==> src/rtl/i2s_audio_rx.sv <==
// Philips-format I2S receiver: synchronizes external BCK/LRCK/DATA into clk_sys,
// assembles left/right slots and presents each completed pair as a one-cycle strobe.
module i2s_audio_rx #(
    parameter int AUDIO_DW = 16,
    parameter int TIMEOUT  = 1024
) (
    input  logic                clk_sys,
    input  logic                reset_n,
    input  logic                i2s_bck,
    input  logic                i2s_lrck,
    input  logic                i2s_data,
    output logic [AUDIO_DW-1:0] sample_l,
    output logic [AUDIO_DW-1:0] sample_r,
    output logic                sample_valid,
    output logic                frame_err,
    output logic                locked
);
    localparam int TW = $clog2(TIMEOUT + 1);

    typedef enum logic [1:0] {
        WAIT_SYNC = 2'd0,
        LEFT      = 2'd1,
        RIGHT     = 2'd2
    } state_t;

    // Strobe semantics: sample_valid is high for exactly one clk_sys cycle per pair;
    // there is no back-pressure, and sample_l/sample_r stay stable until the next strobe.

    logic [2:0]          bck_sync;
    logic [1:0]          lr_sync;
    logic [1:0]          d_sync;
    logic                rise;
    logic                lr;
    logic                d;
    logic                boundary;

    state_t              state, state_n;
    logic                lr_q, lr_q_n;
    logic [5:0]          bitcnt, bitcnt_n;
    logic [AUDIO_DW-1:0] shreg, shreg_n;
    logic [AUDIO_DW-1:0] hold_l, hold_l_n;
    logic                short_l, short_l_n;
    logic [AUDIO_DW-1:0] sample_l_n, sample_r_n;
    logic                valid_n, err_n, locked_n;
    logic [TW-1:0]       tcnt;

    logic [5:0]          pos;
    logic [AUDIO_DW-1:0] bit_word;
    logic [AUDIO_DW-1:0] slot_word;
    logic [6:0]          cnt_plus;
    logic                slot_short;

    assign rise     = bck_sync[1] & ~bck_sync[2];
    assign lr       = lr_sync[1];
    assign d        = d_sync[1];
    assign boundary = (lr != lr_q);

    // Slot contents including the bit on the current rise, left-justified.
    assign pos        = 6'(AUDIO_DW - 1) - bitcnt;
    assign bit_word   = {{(AUDIO_DW-1){1'b0}}, d} << pos;
    assign slot_word  = (bitcnt < 6'(AUDIO_DW)) ? (shreg | bit_word) : shreg;
    assign cnt_plus   = {1'b0, bitcnt} + 7'd1;
    assign slot_short = (cnt_plus < 7'(AUDIO_DW));

    always_comb begin
        state_n    = state;
        lr_q_n     = lr_q;
        bitcnt_n   = bitcnt;
        shreg_n    = shreg;
        hold_l_n   = hold_l;
        short_l_n  = short_l;
        sample_l_n = sample_l;
        sample_r_n = sample_r;
        valid_n    = 1'b0;
        err_n      = 1'b0;
        locked_n   = locked;

        if (rise) begin
            lr_q_n = lr;
            if (!boundary) begin
                shreg_n = slot_word;
                if (bitcnt != 6'd63) begin
                    bitcnt_n = bitcnt + 6'd1;
                end
            end else begin
                // The boundary rise carries the last bit of the slot that just ended.
                bitcnt_n = '0;
                shreg_n  = '0;
                case (state)
                    WAIT_SYNC: begin
                        if (!lr) begin
                            state_n = LEFT;
                        end
                    end
                    LEFT: begin
                        if (lr) begin
                            hold_l_n  = slot_word;
                            short_l_n = slot_short;
                            state_n   = RIGHT;
                        end
                    end
                    RIGHT: begin
                        if (!lr) begin
                            sample_l_n = hold_l;
                            sample_r_n = slot_word;
                            valid_n    = 1'b1;
                            err_n      = short_l | slot_short;
                            locked_n   = 1'b1;
                            state_n    = LEFT;
                        end
                    end
                    default: state_n = WAIT_SYNC;
                endcase
            end
        end else if (tcnt == TW'(TIMEOUT)) begin
            locked_n = 1'b0;
            state_n  = WAIT_SYNC;
        end
    end

    always_ff @(posedge clk_sys) begin
        if (!reset_n) begin
            bck_sync     <= '0;
            lr_sync      <= '0;
            d_sync       <= '0;
            state        <= WAIT_SYNC;
            lr_q         <= 1'b0;
            bitcnt       <= '0;
            shreg        <= '0;
            hold_l       <= '0;
            short_l      <= 1'b0;
            sample_l     <= '0;
            sample_r     <= '0;
            sample_valid <= 1'b0;
            frame_err    <= 1'b0;
            locked       <= 1'b0;
            tcnt         <= '0;
        end else begin
            bck_sync     <= {bck_sync[1:0], i2s_bck};
            lr_sync      <= {lr_sync[0], i2s_lrck};
            d_sync       <= {d_sync[0], i2s_data};
            state        <= state_n;
            lr_q         <= lr_q_n;
            bitcnt       <= bitcnt_n;
            shreg        <= shreg_n;
            hold_l       <= hold_l_n;
            short_l      <= short_l_n;
            sample_l     <= sample_l_n;
            sample_r     <= sample_r_n;
            sample_valid <= valid_n;
            frame_err    <= err_n;
            locked       <= locked_n;
            if (rise) begin
                tcnt <= '0;
            end else if (tcnt != TW'(TIMEOUT)) begin
                tcnt <= tcnt + TW'(1);
            end
        end
    end

endmodule

==> config.mk <==
export PLATFORM = asap7
export DESIGN_NAME = i2s_audio_rx
export DESIGN_NICKNAME = d
export VERILOG_FILES = /design/src/rtl/i2s_audio_rx.sv
export SDC_FILE = /design/constraint.sdc
export NUM_CORES = 1
export LEC_CHECK = 0
export ABC_CLOCK_PERIOD_IN_PS = 300
export BUFFER_PORTS_ARGS = -buffer_cell BUFx2_ASAP7_75t_R
export CAP_MARGIN = 20
export CORE_MARGIN = 2.5
export CORE_UTILIZATION = 59
export CORNER = TC
export DETAILED_ROUTE_END_ITERATION = 8
export PLACE_DENSITY = 0.88
export SYNTH_ARGS = -nofsm -noshare
export SYNTH_HDL_FRONTEND = slang
export SYNTH_SLANG_ARGS = --single-unit
==> constraint.sdc <==
# times in ps, capacitances in fF
create_clock -name clk_sys -period 300 [get_ports clk_sys]
set_input_delay 60 -clock clk_sys [delete_from_list [all_inputs] [get_ports clk_sys]]
set_output_delay 60 -clock clk_sys [all_outputs]
set_load 0.5 [all_outputs]
==> results by group, run 1 <==
Timing
  – Final Critical Period: roughly 300 ps
  – Fin crit share: 97.58%
  – Final Hold Fails: 0
  – Pins over their slew limit: 0
  – Crit path setup slack, layout: 7.274 ps
  – Setup Viol. Count Final: 0
  – Setup TNS: 0 ps
  – Worst Clk Skew: roughly 6.4 ps
  – Max Clk Rate: ~3400 MHz
  – Slew HR: about three quarters
  – Worst-margin pin slew: around 83 ps
  – RSZ-0062 raised after global routing: false

Synth
  – Syn Nets: 428
  – Main area contributors after synthesis: DFFHQNx1 48%, OA211x2 11%, NAND2x1 7.5%, OA21x2 5.4%, INVx1 5.0%
  – Mapped Area: ~57 sq um
  – Cells after Synth: between 400 and 500
  – Seq/Total Area, Yosys: roughly 48%
  – Distinct cells, synth: 25
  – Yosys warning count: 1
  – Synth Register Bits: 95
  – Average footprint of a synthesized cell: roughly 0.14 sq um
  – Synth top area share: between 40% and 50%
  – Area leader, netlist: DFFHQNx1

Critical path
  – Crit path arrival time: 349 ps
  – CP max stage cell: DFFHQNx1
  – Critical-path cell list: XNOR2x1, OR3x1, OR4x1, BUFx6f, NAND2x1, OA211x2
  – CP bufs+invs: 1
  – WP data required: ~360 ps
  – CP Max Fanout: 35
  – Slowest stage delay, CP: between 70 and 80 ps
  – Worst setup SP type: flop
  – Cell family with most CP delay: simple AND/OR/NAND/NOR gates
  – CP Class: reg2reg
  – Critical path endpoint category: flop

GRT
  – GRT Util Overall: roughly 5.2%
  – Vias in the first global route: 3,259
  – First-pass GRT wire length: around 1.5 mm
  – Largest net degree at the start of global routing: 41
  – Global route overflow: 0

Detailed routing
  – DR WL M4: 86 um
  – Wire length on M3: ~470 um
  – Via density: between 6 and 7
  – # DRC: 0
  – DRT M2 WL: 383 um
  – Total Routed Length: around 960 um
  – WL/cell: ~1.8 um
  – Via count: 3,663
  – TritonRoute pass-1 iters: 3
  – Number of DRC markers in iteration 0: approximately 160
  – Antenna Violating Nets Remaining: 0

Power
  – Peak supply drop: 0.003069 V
  – P per Cell Area: a little over 9000 nW/um^2
  – Total power: 0.5852 mW
  – Leakage: around 64 nW

Clocking
  – CTS tree: done
  – Clk slew on worst S/H paths: about 44 ps
  – Clk Latency, worst-skew pair: approximately 68 ps
  – Resized Gates After CTS: 0
  – Clock root buffer: BUFx2
  – Num CTS Buffers: 9
  – Clock sinks: between 90 and 100
  – CTS H-Tree Depth: 3
  – Clock buffer depth: 2

Floorplan
  – Core area: a little over 90 sq um
  – Initial Util: 61.86%
  – Die X: about 15 um
  – Die Y: 14.84 um
  – IO Pins: 40
  – Die ar.: roughly 220 sq um
  – Placement Rows: 35

Placement
  – IO buf count: 39
  – Hpwl dp: 704.2 um
  – Area post-placement: ~60 sq um
  – Placed insts: 520
  – GP Congestion: 0.5296
  – Dpl ws: around 14 ps

Cells and area
  – Post-route design area: between 60 and 70 sq um
  – Antenna cells: 0
  – Layout cell share with drive strength beyond 1: slightly below 40%
  – Post-route insts no fill: approximately 540
  – Nets: 470
  – Layout area overhead: 9.696%

Min path
  – Tightest Hold Check Type: in2reg

Outcome
  – Status: finished, final reports clean

Job
  – Max-Cap Viols: 0
-- path summary, 6_finish.rpt --
path	from	endpoint	slack, ps	cells after the start
worst max-delay path	lr_q	hold_l[15]	7	6
worst min-delay path	i2s_data	d_sync[0]	19	3
worst max register to register	lr_q	hold_l[15]	7	6
worst min register to register	d_sync[0]	d_sync[1]	45	1
-- registers in the layout (all words and copies together), names as in the netlist --
signal / flops
tcnt: 11
sample_valid: 1
bck_sync: 3
lr_q: 1
state: 2
hold_l: 16
frame_err: 1
locked: 1
bitcnt: 6
sample_r: 16
sample_l: 16
lr_sync: 2
shreg: 16
short_l: 1
d_sync: 2
-- worst register-to-register path, delay by kind of cell (launching register included) --
family / cells / stage delay (ps)
AOI/OAI and AO/OA: 1 / 29
buffers and inverters: 1 / 34
xor gates and xnor gates: 1 / 34
and+or+nand+nor: 3 / 114
DFF: 1 / 72
-- layout by cell type, fill, tap and decap left out --
cell type / synthesis / layout
DFFHQNx1: 95 / 95
NOR2x1: 4 / 4
OA211x2: 56 / 56
XNOR2x1: 1 / 1
OR5x1: 5 / 5
BUFx2: 22 / 52
NAND3x1: 1 / 1
OA21x2: 30 / 30
OR2x2: 8 / 8
AND2x2: 14 / 14
OR4x1: 8 / 8
BUFx3: 1 / 14
AOI21x1: 3 / 3
BUFx6f: 3 / 2
AO21x1: 4 / 4
OR3x1: 10 / 10
OAI21x1: 16 / 16
INVx5: 0 / 1
INVx3: 0 / 1
BUFx10: 0 / 2
INVx1: 65 / 65
XOR2x2: 3 / 3
NAND2x1: 49 / 49
AND3x1: 14 / 14
AND5x1: 2 / 2
AND4x1: 6 / 6
XNOR2x2: 2 / 2
-- cells in the mapped netlist, drive strengths merged --
| cell | count |
|---|---|
| INV | 65 |
| NAND3 | 1 |
| AO21 | 4 |
| OA211 | 56 |
| AND3 | 14 |
| OR4 | 8 |
| XOR2 | 3 |
| AOI21 | 3 |
| OAI21 | 16 |
| OR5 | 5 |
| XNOR2 | 3 |
| AND5 | 2 |
| AND2 | 14 |
| AND4 | 6 |
| OR2 | 8 |
| NOR2 | 4 |
| BUF | 27 |
| OA21 | 30 |
| DFFHQN | 95 |
| OR3 | 10 |
| NAND2 | 49 |
-- logic make-up after synthesis --
kind of cell / after synthesis / share of synthesized area (%)
compound gates: 109 / 21.28
xor+xnor: 6 / 1.710
buf+inv: 92 / 9.161
flops: 95 / 48.48
simple gates: 121 / 19.37
-- final cells by class --
cell class / count / area [sq um]
well taps: 70 / 2.041
fillers: 476 / 29.68
flip-flops and latches: 95 / 27.70
clock inverters: 2 / 0.1750
inverters: 65 / 2.843
clock buffers: 12 / 1.137
repair buffers: 58 / 4.578
multi-input cells: 236 / 24.20
-- where the power goes --
group,switching [mW],internal (mW)
combinational,0.0131,0.00998
sequential,0.00244,0.374
clock,0.121,0.0650
-- stage by stage --
step	hold slack (ps)	util, %
2_1_floorplan	48.55	-
3_3_place_gp	49.57	66.11
3_5_place_dp	49.92	66.11
4_1_cts	0.7519	67.53
5_1_grt	13.45	67.86
6_report	18.77	67.86
-- per-layer routing --
metal / track usage [%] / vias to the layer above / share of wire (%)
M1: - / 1499 / -
M2: 11.47 / 1936 / 40
M3: 10.25 / 192 / 49
M4: 2.133 / 36 / 8.9
M5: 1.530 / 0 / 2.4
M6: 0 / 0 / 0
M7: 0 / - / 0
-- what timing repair did --
item	in CTS	in global routing
hold endpoints to repair	0	3
setup buffers	0	1
setup endpoints to repair	0	1
hold buffers	0	3
Power figures use the tool's default switching activity.
==> inputs of run 2 (changes only) <==
Settings changed: CTS_BUF_LIST set to BUFx16f_ASAP7_75t_R.
==> results by group, run 2 (synthesis results as in run 1) <==
Placement
  – Hpwl dp: 704.2 um (unchanged)
  – Dpl ws: 14.37 ps (unchanged)
  – IO buf count: 39 (unchanged)
  – GP Congestion: 0.5296 (unchanged)
  – Placed insts: 520 (unchanged)
  – Area post-placement: 61.06 sq um (unchanged)

Timing
  – Worst-margin pin slew: 84.43 ps (+1.371 ps)
  – Setup Viol. Count Final: 0 (unchanged)
  – Pins over their slew limit: 0 (unchanged)
  – Setup TNS: 0 ps (unchanged)
  – Hold_ws: 32.02 ps (+13.24 ps)
  – Slew HR: 73.62% (-0.43 points)
  – Max Clk Rate: 3453 MHz (+1.1%)
  – Worst Clk Skew: 4.404 ps (-1.968 ps)
  – Final Hold Fails: 0 (unchanged)
  – Fin crit share: 96.53% (-1.0 points)
  – Crit path setup slack, layout: 10.41 ps (+3.141 ps)
  – Final Critical Period: 289.6 ps (-3.141 ps)
  – RSZ-0062 raised after global routing: false

Floorplan
  – Core area: 92.36 sq um (unchanged)
  – Placement Rows: 35 (unchanged)
  – Initial Util: 61.86% (unchanged)
  – IO Pins: 40 (unchanged)
  – Die Y: 14.84 um (unchanged)
  – Die X: 14.84 um (unchanged)
  – Die ar.: 220.3 sq um (unchanged)

Detailed routing
  – Antenna Violating Nets Remaining: 0 (unchanged)
  – Via density: 6.994 (+2.7%)
  – Number of DRC markers in iteration 0: 153 (-3.8%)
  – Via count: 3,735 (+2.0%)
  – WL/cell: 1.830 um (+2.1%)
  – TritonRoute pass-1 iters: 3 (unchanged)
  – # DRC: 0 (unchanged)
  – Total Routed Length: 977 um (+1.3%)

Power
  – P per Cell Area: 11,830 nW/um^2 (+27%)
  – Clock power share: 46.6% (+15 points)
  – Sequential power share: 50.5% (-14 points)
  – Peak supply drop: 0.005336 V (+74%)
  – Total power: 0.7607 mW (+30%)
  – Comb pwr share: 2.9% (-1.1 points)
  – Internal: 0.6022 mW (+34%)
  – Sw frac: 20.83% (-2.5 points)
  – Leakage: 67.07 nW (+4.8%)
  – Sw power: 0.1584 mW (+16%)

GRT
  – Global route overflow: 0 (unchanged)
  – Vias in the first global route: 3,296 (+1.1%)
  – GRT Util Overall: 5.250% (+0.024 points)
  – Largest net degree at the start of global routing: 41 (unchanged)
  – First-pass GRT wire length: 1.564 mm (+1.0%)

Clocking
  – Hold-fix buffer count after cts: 0 (unchanged)
  – Num CTS Buffers: 9 (unchanged)
  – Clock buffer depth: 2 (unchanged)
  – Clock root buffer: BUFx16f
  – CTS H-Tree Depth: 3 (unchanged)
  – CTS tree: done
  – Clk slew on worst S/H paths: 12 ps (-31 ps)
  – Clk Latency, worst-skew pair: 48 ps (-20 ps)
  – Clock sinks: 95 (unchanged)
  – Post-CTS Setup Bufs: 0 (unchanged)
  – Resized Gates After CTS: 0 (unchanged)

Cells and area
  – Commonest non-fill, non-tap cell in the layout: DFFHQNx1
  – Layout cell share with drive strength beyond 1: 38.79% (-0.74 points)
  – Post-route insts no fill: 534 (-0.74%)
  – Layout area overhead: 12.50%
  – Nets: 466 (-0.85%)
  – Filler Cells Inserted: 460 (-3.4%)
  – Antenna cells: 0 (unchanged)
  – Multi-input gate area in the final layout: 24.20 sq um (unchanged)
  – Post-route design area: 64.28 sq um (+2.6%)
  – Register area: 27.70 sq um (unchanged)
  – Commonest non-fill, non-tap cells in the layout: 95 x DFFHQNx1, 66 x INVx1, 56 x OA211x2, 49 x NAND2x1, 39 x BUFx2
  – Util after Layout: 69.60% (+1.7 points)

Outcome
  – Status: finished, final reports clean

Critical path
  – WP data required: 333 ps (-24 ps)
  – Crit path arrival time: 323 ps (-27 ps)
  – Critical path endpoint category: flop
  – CP Class: reg2reg
  – Worst setup SP type: flop
  – CP Max Fanout: 35 (unchanged)

Job
  – Max-Cap Viols: 0 (unchanged)

Min path
  – Tightest Hold Check Type: in2reg
-- run 2: cell types whose count changed in the layout (fill, tap and decap cells not counted), sizes merged --
cell	previous run	this run
BUF	70	63
INV	67	70
-- run 2: final timing paths --
path              startpoint         end  slack, ps  cells after the start
hold reg to reg    d_sync[0]   d_sync[1]         47                      1
hold / removal      i2s_lrck  lr_sync[0]         32                      2
setup reg to reg        lr_q  hold_l[12]         10                      6
setup / recovery        lr_q  hold_l[12]         10                      6
-- run 2: power by group through the flow --
| stage | combinational, mW | clock, mW | sequential (mW) |
|---|---|---|---|
| 2_1_floorplan | 0.0184 | 0 | 0.394 |
| 3_3_place_gp | 0.0218 | 0 | 0.394 |
| 3_5_place_dp | 0.0220 | 0 | 0.394 |
| 4_1_cts | 0.0221 | 0.355 | 0.385 |
| 5_1_grt | 0.0231 | 0.366 | 0.384 |
| 6_report | 0.0222 | 0.354 | 0.384 |
-- run 2: metal layers --
layer / vias up / GRT usage [%] / wire length (um)
M1: 1491 / - / -
M2: 1986 / 11.87 / 386
M3: 220 / 10.38 / 479
M4: 38 / 1.853 / 91
M5: 0 / 1.317 / 20
M6: 0 / 0 / 0
M7: - / 0 / 0
-- run 2: layout make-up --
class / instances / area share (%)
inverter: 65 / 4.423
timing repair buffer: 54 / 6.645
sequential: 95 / 43.09
tap: 70 / 3.175
clock inverter: 5 / 0.5217
multi-input combinational: 236 / 37.65
clock buffer: 9 / 4.491
-- run 2: critical path: stages (launching register included) --
cell and delay, ps:
DFFHQNx1 65, XNOR2x1 34, OR3x1 41, OR4x1 44
BUFx6f 35, NAND2x1 18, OA211x2 28
